This run uses the IHP SG13G2 PDK with a modified .lib file. The gates' delay, capacitance and power values were changed, so the results differ from those of the original IHP SG13G2. The other PDK files (.lef, .gds, wire RC) are unchanged.

[config.mk]
export PLATFORM = ihp-sg13g2
export DESIGN_NAME = agc_datapath
export DESIGN_NICKNAME = d
export VERILOG_FILES = /design/src/rtl/agc_pkg.sv /design/src/rtl/agc_sat_counter.sv /design/src/rtl/agc_datapath.sv
export SDC_FILE = /design/constraint.sdc
export NUM_CORES = 1
export LEC_CHECK = 0
export BUFFER_PORTS_ARGS = -buffer_cell sg13g2_buf_2
export CAP_MARGIN = 20
export CORE_MARGIN = 35
export CORE_UTILIZATION = 61
export CTS_BUF_LIST = sg13g2_buf_2
export DETAILED_ROUTE_END_ITERATION = 10
export LIB_FILES = /design/modified/sg13g2_stdcell_typ_1p20V_25C.lib
export PLACE_DENSITY = 0.93
export SLEW_MARGIN = 5
export SYNTH_ARGS = -nofsm -noshare
export SYNTH_HDL_FRONTEND = slang
export SYNTH_SLANG_ARGS = --single-unit
[constraint.sdc]
create_clock -name clk -period 3.16 [get_ports clk]
set_clock_uncertainty 0.1 [all_clocks]
set_input_delay 0.158 -clock clk [delete_from_list [all_inputs] [get_ports clk]]
set_output_delay 0.158 -clock clk [all_outputs]
set_load 0.005 [all_outputs]
[src/rtl/agc_pkg.sv]
// Shared AGC constants: counter widths, terminal counts and the controller state encoding.
package agc_pkg;

    localparam int CNT_W   = 4;
    localparam int PRE_W   = 8;
    localparam int CNT1_TC = 15;
    localparam int CNT2_TC = 15;
    localparam int PRE_TC  = 127;

    // Controller state encoding; the controller and this datapath must agree on it.
    typedef enum logic [2:0] {
        ST_RESET    = 3'd0,
        ST_PREAMBLE = 3'd1,
        ST_DETECT   = 3'd2,
        ST_ADJUST   = 3'd3,
        ST_SETTLE   = 3'd4,
        ST_LOCK     = 3'd5
    } agc_state_t;

endpackage

[src/rtl/agc_sat_counter.sv]
// Up-counter that saturates at MAX; a synchronous clear takes priority over counting.
module agc_sat_counter #(
    parameter int WIDTH = 4,
    parameter int MAX   = 15
) (
    input  logic             clk,
    input  logic             rst_n,
    input  logic             clr,
    input  logic             inc,
    output logic [WIDTH-1:0] count
);

    localparam logic [WIDTH-1:0] MAX_V = WIDTH'(MAX);

    always_ff @(posedge clk or negedge rst_n) begin
        if (!rst_n)
            count <= '0;
        else if (clr)
            count <= '0;
        else if (inc && (count != MAX_V))
            count <= count + WIDTH'(1);
    end

endmodule

[src/rtl/agc_datapath.sv]
// AGC datapath: window statistics, settle/preamble counters, sticky done flag and the gain code.
module agc_datapath
    import agc_pkg::*;
#(
    parameter int GAIN_W    = 6,
    parameter int GAIN_INIT = 32,
    parameter int GAIN_MIN  = 0,
    parameter int GAIN_MAX  = 63,
    parameter int GAIN_STEP = 1,
    parameter int HI_LIMIT  = 3,
    parameter int LO_LIMIT  = 10
) (
    input  logic              clk,
    input  logic              RESETn,
    input  logic              sample_valid,
    input  logic              sample_hi,
    input  logic              sample_lo,
    input  logic              counter1_mode,
    input  logic              counter2_mode,
    input  logic              preamble_counter_mode,
    input  logic              detect_mode,
    input  logic              adjust,
    input  logic              up_dn,
    output logic [CNT_W-1:0]  counter1,
    output logic [CNT_W-1:0]  counter2,
    output logic [PRE_W-1:0]  preamble_counter,
    output logic              indicator,
    output logic              done,
    output logic [GAIN_W-1:0] gain
);

    localparam logic [GAIN_W-1:0] GAIN_RST = GAIN_W'(GAIN_INIT);
    localparam logic [GAIN_W:0]   MAX_X    = (GAIN_W+1)'(GAIN_MAX);
    localparam logic [GAIN_W:0]   MIN_X    = (GAIN_W+1)'(GAIN_MIN);
    localparam logic [GAIN_W:0]   STEP_X   = (GAIN_W+1)'(GAIN_STEP);
    localparam logic [CNT_W-1:0]  HI_LIM_V = CNT_W'(HI_LIMIT);
    localparam logic [CNT_W-1:0]  LO_LIM_V = CNT_W'(LO_LIMIT);
    localparam logic [CNT_W-1:0]  STAT_TC  = CNT_W'(CNT1_TC);
    localparam logic [CNT_W-1:0]  C1_LAST  = CNT_W'(CNT1_TC - 1);

    logic [CNT_W-1:0] hi_cnt, lo_cnt;
    logic [CNT_W-1:0] hi_post, lo_post;
    logic [GAIN_W:0]  gain_x, gain_up, gain_dn;
    logic [GAIN_W-1:0] gain_next;
    logic accepted, inc_hi, inc_lo, win_close, win_ok;
    logic step_en, rail_hit;

    assign accepted = sample_valid & counter1_mode;
    assign inc_hi   = accepted & sample_hi;
    assign inc_lo   = accepted & ~sample_hi & sample_lo;

    agc_sat_counter #(.WIDTH(CNT_W), .MAX(CNT1_TC)) u_counter1 (
        .clk(clk), .rst_n(RESETn), .clr(~counter1_mode), .inc(sample_valid), .count(counter1));

    agc_sat_counter #(.WIDTH(CNT_W), .MAX(CNT2_TC)) u_counter2 (
        .clk(clk), .rst_n(RESETn), .clr(~counter2_mode), .inc(1'b1), .count(counter2));

    agc_sat_counter #(.WIDTH(PRE_W), .MAX(PRE_TC)) u_preamble (
        .clk(clk), .rst_n(RESETn), .clr(~preamble_counter_mode), .inc(sample_valid),
        .count(preamble_counter));

    agc_sat_counter #(.WIDTH(CNT_W), .MAX(CNT1_TC)) u_hi_cnt (
        .clk(clk), .rst_n(RESETn), .clr(~detect_mode), .inc(inc_hi), .count(hi_cnt));

    agc_sat_counter #(.WIDTH(CNT_W), .MAX(CNT1_TC)) u_lo_cnt (
        .clk(clk), .rst_n(RESETn), .clr(~detect_mode), .inc(inc_lo), .count(lo_cnt));

    // Window verdict uses the counts as they will be after this edge's sample.
    always_comb begin
        hi_post = hi_cnt;
        lo_post = lo_cnt;
        if (!detect_mode) begin
            hi_post = '0;
            lo_post = '0;
        end else begin
            if (inc_hi && (hi_cnt != STAT_TC)) hi_post = hi_cnt + CNT_W'(1);
            if (inc_lo && (lo_cnt != STAT_TC)) lo_post = lo_cnt + CNT_W'(1);
        end
    end

    assign win_close = accepted & (counter1 == C1_LAST);
    assign win_ok    = (hi_post <= HI_LIM_V) & (lo_post <= LO_LIM_V);

    assign gain_x  = {1'b0, gain};
    assign gain_up = gain_x + STEP_X;
    assign gain_dn = gain_x - STEP_X;

    always_comb begin
        gain_next = gain;
        if (up_dn)
            gain_next = (gain_up > MAX_X) ? MAX_X[GAIN_W-1:0] : gain_up[GAIN_W-1:0];
        else
            gain_next = (gain_x < MIN_X + STEP_X) ? MIN_X[GAIN_W-1:0] : gain_dn[GAIN_W-1:0];
    end

    // One step per adjust phase: only on the first settle cycle, and never once locked.
    assign step_en  = adjust & counter2_mode & (counter2 == '0) & ~done;
    assign rail_hit = step_en & (up_dn ? (gain_x >= MAX_X) : (gain_x <= MIN_X));

    always_ff @(posedge clk or negedge RESETn) begin
        if (!RESETn) begin
            indicator <= 1'b0;
            done      <= 1'b0;
            gain      <= GAIN_RST;
        end else begin
            if (win_close)
                indicator <= (hi_post > HI_LIM_V);
            if (!preamble_counter_mode)
                done <= 1'b0;
            else if ((win_close && win_ok) || rail_hit)
                done <= 1'b1;
            if (step_en && !rail_hit)
                gain <= gain_next;
        end
    end

endmodule
[ihp-sg13g2_excerpts/config.mk]
# Some lines of ihp-sg13g2/config.mk
# The design's config.mk overrides what is set with ?=.
export DONT_USE_CELLS += \
sg13g2_lgcp_1 \
sg13g2_sighold \
sg13g2_slgcp_1 \
sg13g2_dfrbp_2
export CORE_MARGIN ?= 17.5
export PLACE_DENSITY ?= 0.65
export MIN_ROUTING_LAYER    ?= Metal2
export MAX_ROUTING_LAYER    ?= Metal5
[ihp-sg13g2_excerpts/tech.lef]
# Some lines of ihp-sg13g2/lef/sg13g2_tech.lef
LAYER Metal1
  TYPE ROUTING ;
  DIRECTION HORIZONTAL ;
  PITCH 0.42 ;
  WIDTH 0.16 ;
END Metal1
LAYER Metal2
  TYPE ROUTING ;
  DIRECTION VERTICAL ;
  PITCH 0.48 ;
  WIDTH 0.20 ;
END Metal2
LAYER Metal3
  TYPE ROUTING ;
  DIRECTION HORIZONTAL ;
  PITCH 0.42 ;
  WIDTH 0.20 ;
END Metal3
LAYER Metal4
  TYPE ROUTING ;
  DIRECTION VERTICAL ;
  PITCH 0.48 ;
  WIDTH 0.20 ;
END Metal4
LAYER Metal5
  TYPE ROUTING ;
  DIRECTION HORIZONTAL ;
  PITCH 0.42 ;
  WIDTH 0.20 ;
END Metal5
# Some lines of ihp-sg13g2/lef/sg13g2_stdcell.lef
SITE CoreSite
  CLASS CORE ;
  SIZE 0.48 BY 3.78 ;
END CoreSite
[ihp-sg13g2_excerpts/setRC.tcl]
# Some lines of ihp-sg13g2/setRC.tcl
# kohm/um and pF/um, for estimates until the routed wires are extracted.
set_layer_rc -layer Metal2 -resistance 2.53519E-03 -capacitance 1.69121E-04
set_layer_rc -layer Metal3 -resistance 1.54329E-03 -capacitance 1.82832E-04
set_layer_rc -layer Metal4 -resistance 6.31424E-04 -capacitance 1.66454E-04
set_layer_rc -layer Metal5 -resistance 6.84051E-04 -capacitance 8.57431E-05
set_wire_rc -signal -resistance 2.07259E-03 -capacitance 1.73072E-04
set_wire_rc -clock -resistance 2.48603E-03 -capacitance 1.44812E-04
[ihp-sg13g2_excerpts/modified/cells.lib]
/* modified .lib: these are not the original PDK's values */
/* Excerpt of the modified library that the flow read. It holds, for a selection of cell families,
   the type with the most total area after synthesis. It also covers part of the worst setup path
   after layout. Delay tables are given for some arcs of that path, cut to the rows and columns near
   its slews and loads. Of an arc's conditions, only those that set its delay on the path are kept.
   Further tables are examples, with their first few index points only. Other cells, attributes and
   tables are omitted. */
/* /design/modified/sg13g2_stdcell_typ_1p20V_25C.lib (modified) */
library (sg13g2_stdcell_typ_1p20V_25C) {
  delay_model : table_lookup;
  capacitive_load_unit (1,pf);
  leakage_power_unit : "1pW";
  time_unit : "1ns";
  voltage_unit : "1V";
  input_threshold_pct_fall : 50;
  input_threshold_pct_rise : 50;
  nom_voltage : 1.2;
  output_threshold_pct_fall : 50;
  output_threshold_pct_rise : 50;
  slew_lower_threshold_pct_fall : 20;
  slew_lower_threshold_pct_rise : 20;
  slew_upper_threshold_pct_fall : 80;
  slew_upper_threshold_pct_rise : 80;
  power_lut_template (POWER_7x7ds1) {
    variable_1 : input_transition_time;
    variable_2 : total_output_net_capacitance;
  }
  lu_table_template (TIMING_DELAY_7x7ds1) {
    variable_1 : input_net_transition;
    variable_2 : total_output_net_capacitance;
  }
  power_lut_template (passive_POWER_7x1ds1) {
    variable_1 : input_transition_time;
  }
  cell (sg13g2_a21oi_1) {
    area : 9.072;
    cell_leakage_power : 69.831;
    pin (Y) {
      direction : "output";
      function : "!((A1*A2)+B1)";
      timing () {
        related_pin : "A1";
        timing_sense : negative_unate;
        timing_type : combinational;
        cell_rise (TIMING_DELAY_7x7ds1) {
          index_1 ("0.0186, 0.0966");
          index_2 ("0.001, 0.0234, 0.039");
          values ( \
            "0.0473793, 0.18049, 0.271423", \
            "0.0733743, 0.213274, 0.304635" \
          );
        }
      }
      internal_power () {
        related_pin : "B1";
        rise_power (POWER_7x7ds1) {
          index_1 ("0.0186, 0.0966");
          index_2 ("0.001, 0.0234");
          values ( \
            "0.00308669, 0.00370255", \
            "0.00300488, 0.00336001" \
          );
        }
      }
    }
    pin (A1) {
      direction : "input";
      capacitance : 0.002381;
      rise_capacitance : 0.00235888;
      fall_capacitance : 0.00240312;
    }
    pin (A2) {
      direction : "input";
      capacitance : 0.0024091;
      rise_capacitance : 0.0024457;
      fall_capacitance : 0.0023725;
    }
    pin (B1) {
      direction : "input";
      capacitance : 0.00227385;
      rise_capacitance : 0.00232955;
      fall_capacitance : 0.00221815;
    }
  }
  cell (sg13g2_and2_1) {
    area : 9.072;
    cell_leakage_power : 145.867;
    pin (X) {
      direction : "output";
      function : "(A*B)";
      timing () {
        related_pin : "A";
        timing_sense : positive_unate;
        timing_type : combinational;
        cell_rise (TIMING_DELAY_7x7ds1) {
          index_1 ("0.0186, 0.0966, 0.174");
          index_2 ("0.001, 0.0234, 0.039");
          values ( \
            "0.0662975, 0.135082, 0.178785", \
            "0.0984872, 0.168245, 0.211872", \
            "0.119611, 0.190195, 0.234048" \
          );
        }
      }
    }
    pin (A) {
      direction : "input";
      capacitance : 0.00185607;
      rise_capacitance : 0.00185739;
      fall_capacitance : 0.00185474;
    }
    pin (B) {
      direction : "input";
      capacitance : 0.00185137;
      rise_capacitance : 0.00189033;
      fall_capacitance : 0.0018124;
    }
  }
  cell (sg13g2_buf_1) {
    area : 7.2576;
    cell_leakage_power : 130.174;
    pin (X) {
      direction : "output";
      function : "A";
      timing () {
        related_pin : "A";
        timing_sense : positive_unate;
        timing_type : combinational;
        cell_rise (TIMING_DELAY_7x7ds1) {
          index_1 ("0.0186, 0.0966, 0.174");
          index_2 ("0.001, 0.0234");
          values ( \
            "0.053677, 0.12454", \
            "0.0896122, 0.161166", \
            "0.112091, 0.184441" \
          );
        }
      }
    }
    pin (A) {
      direction : "input";
      capacitance : 0.00226339;
      rise_capacitance : 0.00229273;
      fall_capacitance : 0.00223405;
    }
  }
  cell (sg13g2_dfrbpq_1) {
    area : 48.9888;
    cell_leakage_power : 321.625;
    pin (Q) {
      direction : "output";
      function : "IQ";
      timing () {
        related_pin : "CLK";
        timing_sense : non_unate;
        timing_type : rising_edge;
        cell_fall (TIMING_DELAY_7x7ds1) {
          index_1 ("0.0186, 0.0966");
          index_2 ("0.0234, 0.039, 0.0648");
          values ( \
            "0.221665, 0.258355, 0.318911", \
            "0.261664, 0.298499, 0.359023" \
          );
        }
      }
    }
    pin (CLK) {
      direction : "input";
      capacitance : 0.00254811;
      rise_capacitance : 0.0027318;
      fall_capacitance : 0.00233379;
      internal_power () {
        rise_power (passive_POWER_7x1ds1) {
          index_1 ("0.0186, 0.0966, 0.174");
          values ( \
            "0.0154655, 0.0149247, 0.0149617" \
          );
        }
      }
    }
    pin (D) {
      direction : "input";
      capacitance : 0.00130605;
      rise_capacitance : 0.00129677;
      fall_capacitance : 0.00131534;
    }
    pin (RESET_B) {
      direction : "input";
      capacitance : 0.00467973;
      rise_capacitance : 0.00468886;
      fall_capacitance : 0.00467211;
    }
    ff (IQ,IQN) {
      clear : "RESET_B'";
      clocked_on : "CLK";
      next_state : "D";
    }
  }
  cell (sg13g2_inv_1) {
    area : 5.4432;
    cell_leakage_power : 69.3035;
    pin (Y) {
      direction : "output";
      function : "!(A)";
      timing () {
        related_pin : "A";
        timing_sense : negative_unate;
        timing_type : combinational;
        cell_rise (TIMING_DELAY_7x7ds1) {
          index_1 ("0.0186, 0.0966, 0.174");
          index_2 ("0.001, 0.0234");
          values ( \
            "0.0302301, 0.124798", \
            "0.0585551, 0.187247", \
            "0.0727052, 0.236714" \
          );
        }
      }
    }
    pin (A) {
      direction : "input";
      capacitance : 0.00226529;
      rise_capacitance : 0.00230617;
      fall_capacitance : 0.00222441;
    }
  }
  cell (sg13g2_mux2_1) {
    area : 18.144;
    cell_leakage_power : 160.12;
    pin (X) {
      direction : "output";
      function : "(!S*A0)+(S*A1)";
      timing () {
        related_pin : "A0";
        timing_sense : positive_unate;
        timing_type : combinational;
        cell_rise (TIMING_DELAY_7x7ds1) {
          index_1 ("0.0186, 0.0966, 0.174");
          index_2 ("0.001, 0.0234, 0.039");
          values ( \
            "0.0785401, 0.148746, 0.192875", \
            "0.113845, 0.184382, 0.228606", \
            "0.13787, 0.209294, 0.253661" \
          );
        }
      }
    }
    pin (A0) {
      direction : "input";
      capacitance : 0.00222444;
      rise_capacitance : 0.00225841;
      fall_capacitance : 0.00219046;
    }
    pin (A1) {
      direction : "input";
      capacitance : 0.00230769;
      rise_capacitance : 0.00234152;
      fall_capacitance : 0.00227386;
    }
    pin (S) {
      direction : "input";
      capacitance : 0.00404025;
      rise_capacitance : 0.00407727;
      fall_capacitance : 0.00400322;
    }
  }
  cell (sg13g2_nand3_1) {
    area : 9.072;
    cell_leakage_power : 81.0819;
    pin (Y) {
      direction : "output";
      function : "!(A*B*C)";
      timing () {
        related_pin : "C";
        timing_sense : negative_unate;
        timing_type : combinational;
        cell_fall (TIMING_DELAY_7x7ds1) {
          index_1 ("0.0186, 0.0966, 0.174");
          index_2 ("0.001, 0.0234, 0.039");
          values ( \
            "0.0931563, 0.313796, 0.465272", \
            "0.135115, 0.364734, 0.517021", \
            "0.162819, 0.407798, 0.562092" \
          );
        }
      }
    }
    pin (A) {
      direction : "input";
      capacitance : 0.00267819;
      rise_capacitance : 0.00271164;
      fall_capacitance : 0.00264473;
    }
    pin (B) {
      direction : "input";
      capacitance : 0.00279883;
      rise_capacitance : 0.00289687;
      fall_capacitance : 0.00270079;
    }
    pin (C) {
      direction : "input";
      capacitance : 0.00277063;
      rise_capacitance : 0.00288323;
      fall_capacitance : 0.00265802;
    }
  }
  cell (sg13g2_nor2_1) {
    area : 7.2576;
    cell_leakage_power : 69.6557;
    pin (Y) {
      direction : "output";
      function : "!(A+B)";
    }
    pin (A) {
      direction : "input";
      capacitance : 0.00304068;
      rise_capacitance : 0.00301218;
      fall_capacitance : 0.00306918;
    }
    pin (B) {
      direction : "input";
      capacitance : 0.00291906;
      rise_capacitance : 0.00299277;
      fall_capacitance : 0.00284534;
    }
  }
  cell (sg13g2_nor4_2) {
    area : 21.7728;
    pin (Y) {
      direction : "output";
      function : "!(A+B+C+D)";
      timing () {
        related_pin : "C";
        timing_sense : negative_unate;
        timing_type : combinational;
        cell_rise (TIMING_DELAY_7x7ds1) {
          index_1 ("0.0186, 0.0966, 0.174");
          index_2 ("0.001, 0.0468");
          values ( \
            "0.145468, 0.582745", \
            "0.183112, 0.62428", \
            "0.208417, 0.662898" \
          );
        }
      }
    }
    pin (A) {
      direction : "input";
      capacitance : 0.00575888;
      rise_capacitance : 0.00569235;
      fall_capacitance : 0.0058254;
    }
    pin (B) {
      direction : "input";
      capacitance : 0.00571716;
      rise_capacitance : 0.00569981;
      fall_capacitance : 0.0057345;
    }
    pin (C) {
      direction : "input";
      capacitance : 0.00567206;
      rise_capacitance : 0.00570015;
      fall_capacitance : 0.00564397;
    }
    pin (D) {
      direction : "input";
      capacitance : 0.00553397;
      rise_capacitance : 0.00571868;
      fall_capacitance : 0.00534926;
    }
  }
  cell (sg13g2_o21ai_1) {
    area : 9.072;
    cell_leakage_power : 73.4512;
    pin (Y) {
      direction : "output";
      function : "!((A1+A2)*B1)";
      timing () {
        related_pin : "A1";
        timing_sense : negative_unate;
        timing_type : combinational;
        cell_rise (TIMING_DELAY_7x7ds1) {
          index_1 ("0.0186, 0.0966");
          index_2 ("0.001, 0.0234");
          values ( \
            "0.0909044, 0.304133", \
            "0.129674, 0.348204" \
          );
        }
      }
      internal_power () {
        related_pin : "B1";
        rise_power (POWER_7x7ds1) {
          index_1 ("0.0186, 0.0966, 0.174");
          index_2 ("0.001, 0.0234");
          values ( \
            "0.00153626, 0.00200214", \
            "0.00139714, 0.00178803", \
            "0.00153165, 0.00165681" \
          );
        }
      }
    }
    pin (A1) {
      direction : "input";
      capacitance : 0.00343898;
      rise_capacitance : 0.00353346;
      fall_capacitance : 0.0033445;
    }
    pin (A2) {
      direction : "input";
      capacitance : 0.00340741;
      rise_capacitance : 0.00359809;
      fall_capacitance : 0.00321673;
    }
    pin (B1) {
      direction : "input";
      capacitance : 0.00327382;
      rise_capacitance : 0.00336561;
      fall_capacitance : 0.00318203;
    }
  }
  cell (sg13g2_or2_1) {
    area : 9.072;
    cell_leakage_power : 98.8097;
    pin (X) {
      direction : "output";
      function : "(A+B)";
      timing () {
        related_pin : "A";
        timing_sense : positive_unate;
        timing_type : combinational;
        cell_rise (TIMING_DELAY_7x7ds1) {
          index_1 ("0.0186, 0.0966");
          index_2 ("0.001, 0.0234, 0.039");
          values ( \
            "0.0907504, 0.196969, 0.266896", \
            "0.150584, 0.257645, 0.327658" \
          );
        }
      }
    }
    pin (A) {
      direction : "input";
      capacitance : 0.00251812;
      rise_capacitance : 0.00250849;
      fall_capacitance : 0.00252775;
    }
    pin (B) {
      direction : "input";
      capacitance : 0.00234306;
      rise_capacitance : 0.00239594;
      fall_capacitance : 0.00229018;
    }
  }
  cell (sg13g2_xnor2_1) {
    area : 14.5152;
    cell_leakage_power : 112.965;
    pin (Y) {
      direction : "output";
      function : "!(A^B)";
    }
    pin (A) {
      direction : "input";
      capacitance : 0.00455365;
      rise_capacitance : 0.00458053;
      fall_capacitance : 0.00452677;
    }
    pin (B) {
      direction : "input";
      capacitance : 0.00412153;
      rise_capacitance : 0.00413878;
      fall_capacitance : 0.00410428;
    }
  }
  cell (sg13g2_xor2_1) {
    area : 14.5152;
    pin (X) {
      direction : "output";
      function : "(A^B)";
      timing () {
        related_pin : "B";
        timing_sense : positive_unate;
        timing_type : combinational;
        when : "!A";
        cell_rise (TIMING_DELAY_7x7ds1) {
          index_1 ("0.174, 0.3294");
          index_2 ("0.001, 0.0234");
          values ( \
            "0.173356, 0.351157", \
            "0.216109, 0.394347" \
          );
        }
      }
    }
    pin (A) {
      direction : "input";
      capacitance : 0.00465367;
      rise_capacitance : 0.00470906;
      fall_capacitance : 0.00459827;
    }
    pin (B) {
      direction : "input";
      capacitance : 0.00415984;
      rise_capacitance : 0.00422558;
      fall_capacitance : 0.0040941;
    }
  }
}
The following results are with the modified .lib, not the original.
* Cells and area after synthesis, for the excerpt's cell types *
cells by type
  cell                           number  total area (µm²)
  dfrbpq_1                       32      1567.6
  a21oi_1                        20      181.4
  o21ai_1                        18      163.3
  nand3_1                        13      117.9
  and2_1                         12      108.9
  nor2_1                         13      94.3
  xnor2_1                        5       72.6
  or2_1                          5       45.4
  nor4_2                         2       43.5
  inv_1                          7       38.1
  mux2_1                         2       36.3
  buf_1                          4       29.0
  xor2_1                         2       29.0
  types not in the excerpt (16)  63      636.8
  total                          198     3164.3

* Cell delays on the worst setup path of the routed design *
With extracted wires. A load is pins plus wire; the timer also models wire resistance, so a delay can differ from the table's value at that load.

start of the path
  path kind = register to register
  clock arrival at the launching flip-flop = 0.2590 ns

arcs
  cell      timing arc  edge in and out  input wire delay (ns)  slew at the input (ns)  output load (pF)  arc delay (ns)  output arrival (ns)
  dfrbpq_1  CLK -> Q    rise -> fall     0.0000                 0.0551                  0.0311            0.2584          0.5174
  nor4_2    C -> Y      fall -> rise     0.0004                 0.1070                  0.0087            0.2607          0.7785
  nor2b_2   B_N -> Y    rise -> rise     0.0001                 0.2185                  0.0155            0.3110          1.0895
  nand3_1   C -> Y      rise -> fall     0.0001                 0.1670                  0.0312            0.4804          1.5701
  nor2_1    A -> Y      fall -> rise     0.0007                 0.4481                  0.0056            0.2281          1.7989
  xor2_1    B -> X      rise -> rise     0.0000                 0.1828                  0.0027            0.1891          1.9880

end of the path
  arrival = 1.9880 ns
  data required time = 3.1808 ns
  path slack = 1.1927 ns

The following results are with the modified .lib, not the original.
==> metrics.md <==
| Metric | Value |
|---|---|
| Dpl ws | 1.261 ns |
| Reg2Reg Depth | 5 |
| Vias per cell | between 6 and 7 |
| Remaining DRCs | 0 |
| Worst Path Required | 3.18 ns |
| Initial Utilization | 65.03% |
| Clock tree from TritonCTS | done |
| Syn Inst Count | 198 |
| Antenna fix cells | 0 |
| # clock sinks | 32 |
| Distinct cells, synth | 29 |
| Worst R2R End | gain[1] |
| Vias in the first global route | 1,474 |
| Maxcap violations | 0 |
| Final Max Tran Viols | 0 |
| TAP cells | 0 |
| Metal4 WL | 187 um |
| Leakage Power | ~97 nW |
| RSZ-0062 raised after global routing | false |
| Largest net degree at the start of global routing | 9 |
| PwrDens | 308.0 mW/mm^2 |
| Max Clk Rate | 0.5083 GHz |
| I/O Buffers | 34 |
| R2R setup slack | 1.19 ns |
| Fill count | 227 |
| IO Pins | 35 |
| Status | finished clean |
| Skew-Pair Late Insertion Delay | approximately 0.26 ns |
| Part of the Yosys area used for sequential elements | 49.54% |
| Layout cell share with drive strength beyond 1 | 18.73% |
| Clk buf depth | 2 |
| Initial antenna violation count | 0 |
| Design Power | 1.123 mW |
| Gpl congestion | between 0.5 and 0.6 |
| Wire length on Metal3 | roughly 2.5 mm |
| Clk pin slew, worst setup/hold paths | 0.06 ns |
| Crit. End Element | flip-flop |
| Row count | 18 |
| Drt total wl | a little over 6 mm |
| Mapped Area | 0.003164 mm^2 |
| Die Span X | 142.0 um |
| Final period util | between 60% and 70% |
| Metal2 Routed Length | 3.385 mm |
| Beginning of the critical path | u_counter2.count[2] |
| Worst slew pin tran | 0.4481 ns |
| Total GRT Usage | 4.174% |
| CP max FO | 8 |
| Hold WC Path Type | input port to asynchronous set/reset pin |
| Highest cell delay on the worst timing path | 0.48 ns |
| Flops & latches, synth | 32 |
| Critical path startpoint category | flip-flop |
| Full die area | 0.02017 mm^2 |
| Slew margin rel. | 82.13% |
| Crit path max-delay family | simple AND/OR/NAND/NOR gates |
| Synthesized net count | between 200 and 250 |
| Endpoints failing hold | 0 |
| Min cycle time layout | approximately 2 ns |
| Nets | 264 |
| Layout area overhead | 15.19% |
| Pre-Repair DR Iteration Count | 4 |
| Max-fanout violation count | 0 |
| Total grt overflow | 0 |
| CTS Buf Count | 9 |
| Avg WL per Cell | 24.31 um |
| Sum Neg Setup Slack | 0 ns |
| Routed Antenna Nets | 0 |
| Setup violators final | 0 |
| Final WS setup | between 1 and 1.5 ns |
| Per-instance average area after synthesis | 15.98 um^2 |
| Initial DRC Count | 95 |
| DP HPWL | between 4 and 5 mm |
| Root buffer cell | buf_2 |
| Core box area | 0.004866 mm^2 |
| Synth warn | 1 |
| Hold_ws | 0.03568 ns |
| Max VDD drop | 0.002956 V |
| WP buf/inv | 0 |
| Vias | 1,523 |
| DIE HEIGHT | around 140 um |
| CP max stage cell | nand3_1 |
| CP cell instances | nor4_2 -> nor2b_2 -> nand3_1 -> nor2_1 -> xor2_1 |
| Worst R2R Start | u_counter2.count[2] |
| H-tree levels | 3 |
| Crit Path Category | flip-flop to flip-flop |
| Top FF cell, synth | dfrbpq_1 |
| Crit path DAT | between 1.5 and 2 ns |
| Global-route wire length before repair | 9.374 mm |
==> flip-flops by register name (all words and copies together) (netlist names) <==
name,flops
u_preamble.count,8
gain,6
u_counter1.count,4
u_counter2.count,4
u_hi_cnt.count,4
u_lo_cnt.count,4
done,1
indicator,1
==> layer usage <==
| metal | track usage (%) | vias up | share of wire [%] |
|---|---|---|---|
| Metal5 | 0 | - | 0 |
| Metal4 | 0 | 0 | 3.1 |
| Metal3 | 6.302 | 30 | 41 |
| Metal2 | 10.88 | 675 | 55 |
| Metal1 | - | 818 | - |
==> cell families (layout without fill, tap and decap cells) <==
group	count (synthesis)	count (layout)	synth area share (%)
multiplexers	2	2	1.147
buffers and inverters	13	66	3.154
AND/OR/NAND/NOR	103	103	30.85
flip-flops	32	32	49.54
AO/OA/AOI/OAI	41	41	12.10
XOR/XNOR	7	7	3.211
==> area by class of cell <==
class	count	area, um^2	share of cell area [%]
timing repair buffer	50	460.9	12.64
clock buffer	9	81.65	2.240
inverter	7	38.10	1.045
sequential	32	1568	43.01
multi-input combinational	153	1497	41.07
==> power by group <==
part           internal [mW]  total [mW]  switching, mW
registers              0.820       0.847         0.0272
clock network         0.0521       0.133         0.0807
logic                 0.0704       0.143         0.0726
total                  0.942        1.12          0.181
==> synthesized netlist by cell type (5+ instances only) <==
master     n  area, um^2
dfrbpq_1  32        1568
a21oi_1   20       181.4
o21ai_1   18       163.3
nand2_1   16       116.1
nand3_1   13       117.9
nor2_1    13       94.35
and2_1    12       108.9
nor2b_1   10       90.72
inv_1      7       38.10
nor3_1     7       63.50
and3_1     5       63.50
nand2b_1   5       45.36
or2_1      5       45.36
xnor2_1    5       72.58
==> worst register-to-register path: stages, from the launching register on <==
cell and delay [ns]:
dfrbpq_1 0.26, nor4_2 0.26, nor2b_2 0.31, nand3_1 0.48, nor2_1 0.23, xor2_1 0.19
==> metrics by stage <==
| stage | cells | utilization, % | instance area [um^2] |
|---|---|---|---|
| 2_1_floorplan | 198 | - | 3164 |
| 3_3_place_gp | 238 | 71.89 | 3498 |
| 3_5_place_dp | 238 | 71.89 | 3498 |
| 4_1_cts | 251 | 74.91 | 3645 |
| 5_1_grt | 251 | 74.91 | 3645 |
| 6_report | 251 | 74.91 | 3645 |
==> repair_timing <==
item / 4_1_cts / 5_1_grt
resized for setup: 0 / 0
hold endpoints to repair: 5 / 0
setup buffers: 0 / 0
hold buffers: 4 / 0
==> how the worst max path moves through the flow <==
stage	endpoint	slack, ns	depth (start not counted)
finish	gain[1]	1.19	5
global route	gain[2]	1.08	5
CTS	gain[1]	1.22	5
detailed placement	gain[1]	1.26	5
global placement	gain[1]	1.34	5
floorplan	gain[1]	1.64	6
==> placed cells by master (no fill, tap or decap), drive strengths merged, types with 4 or more instances in the layout <==
master / count
a21oi: 20
and2: 12
and3: 5
buf: 55
dfrbpq: 32
dlygate4sd3: 4
inv: 7
nand2: 16
nand2b: 5
nand3: 13
nand4: 4
nor2: 13
nor2b: 12
nor3: 7
o21ai: 18
or2: 5
xnor2: 5
(Power assumes the default switching activity.)
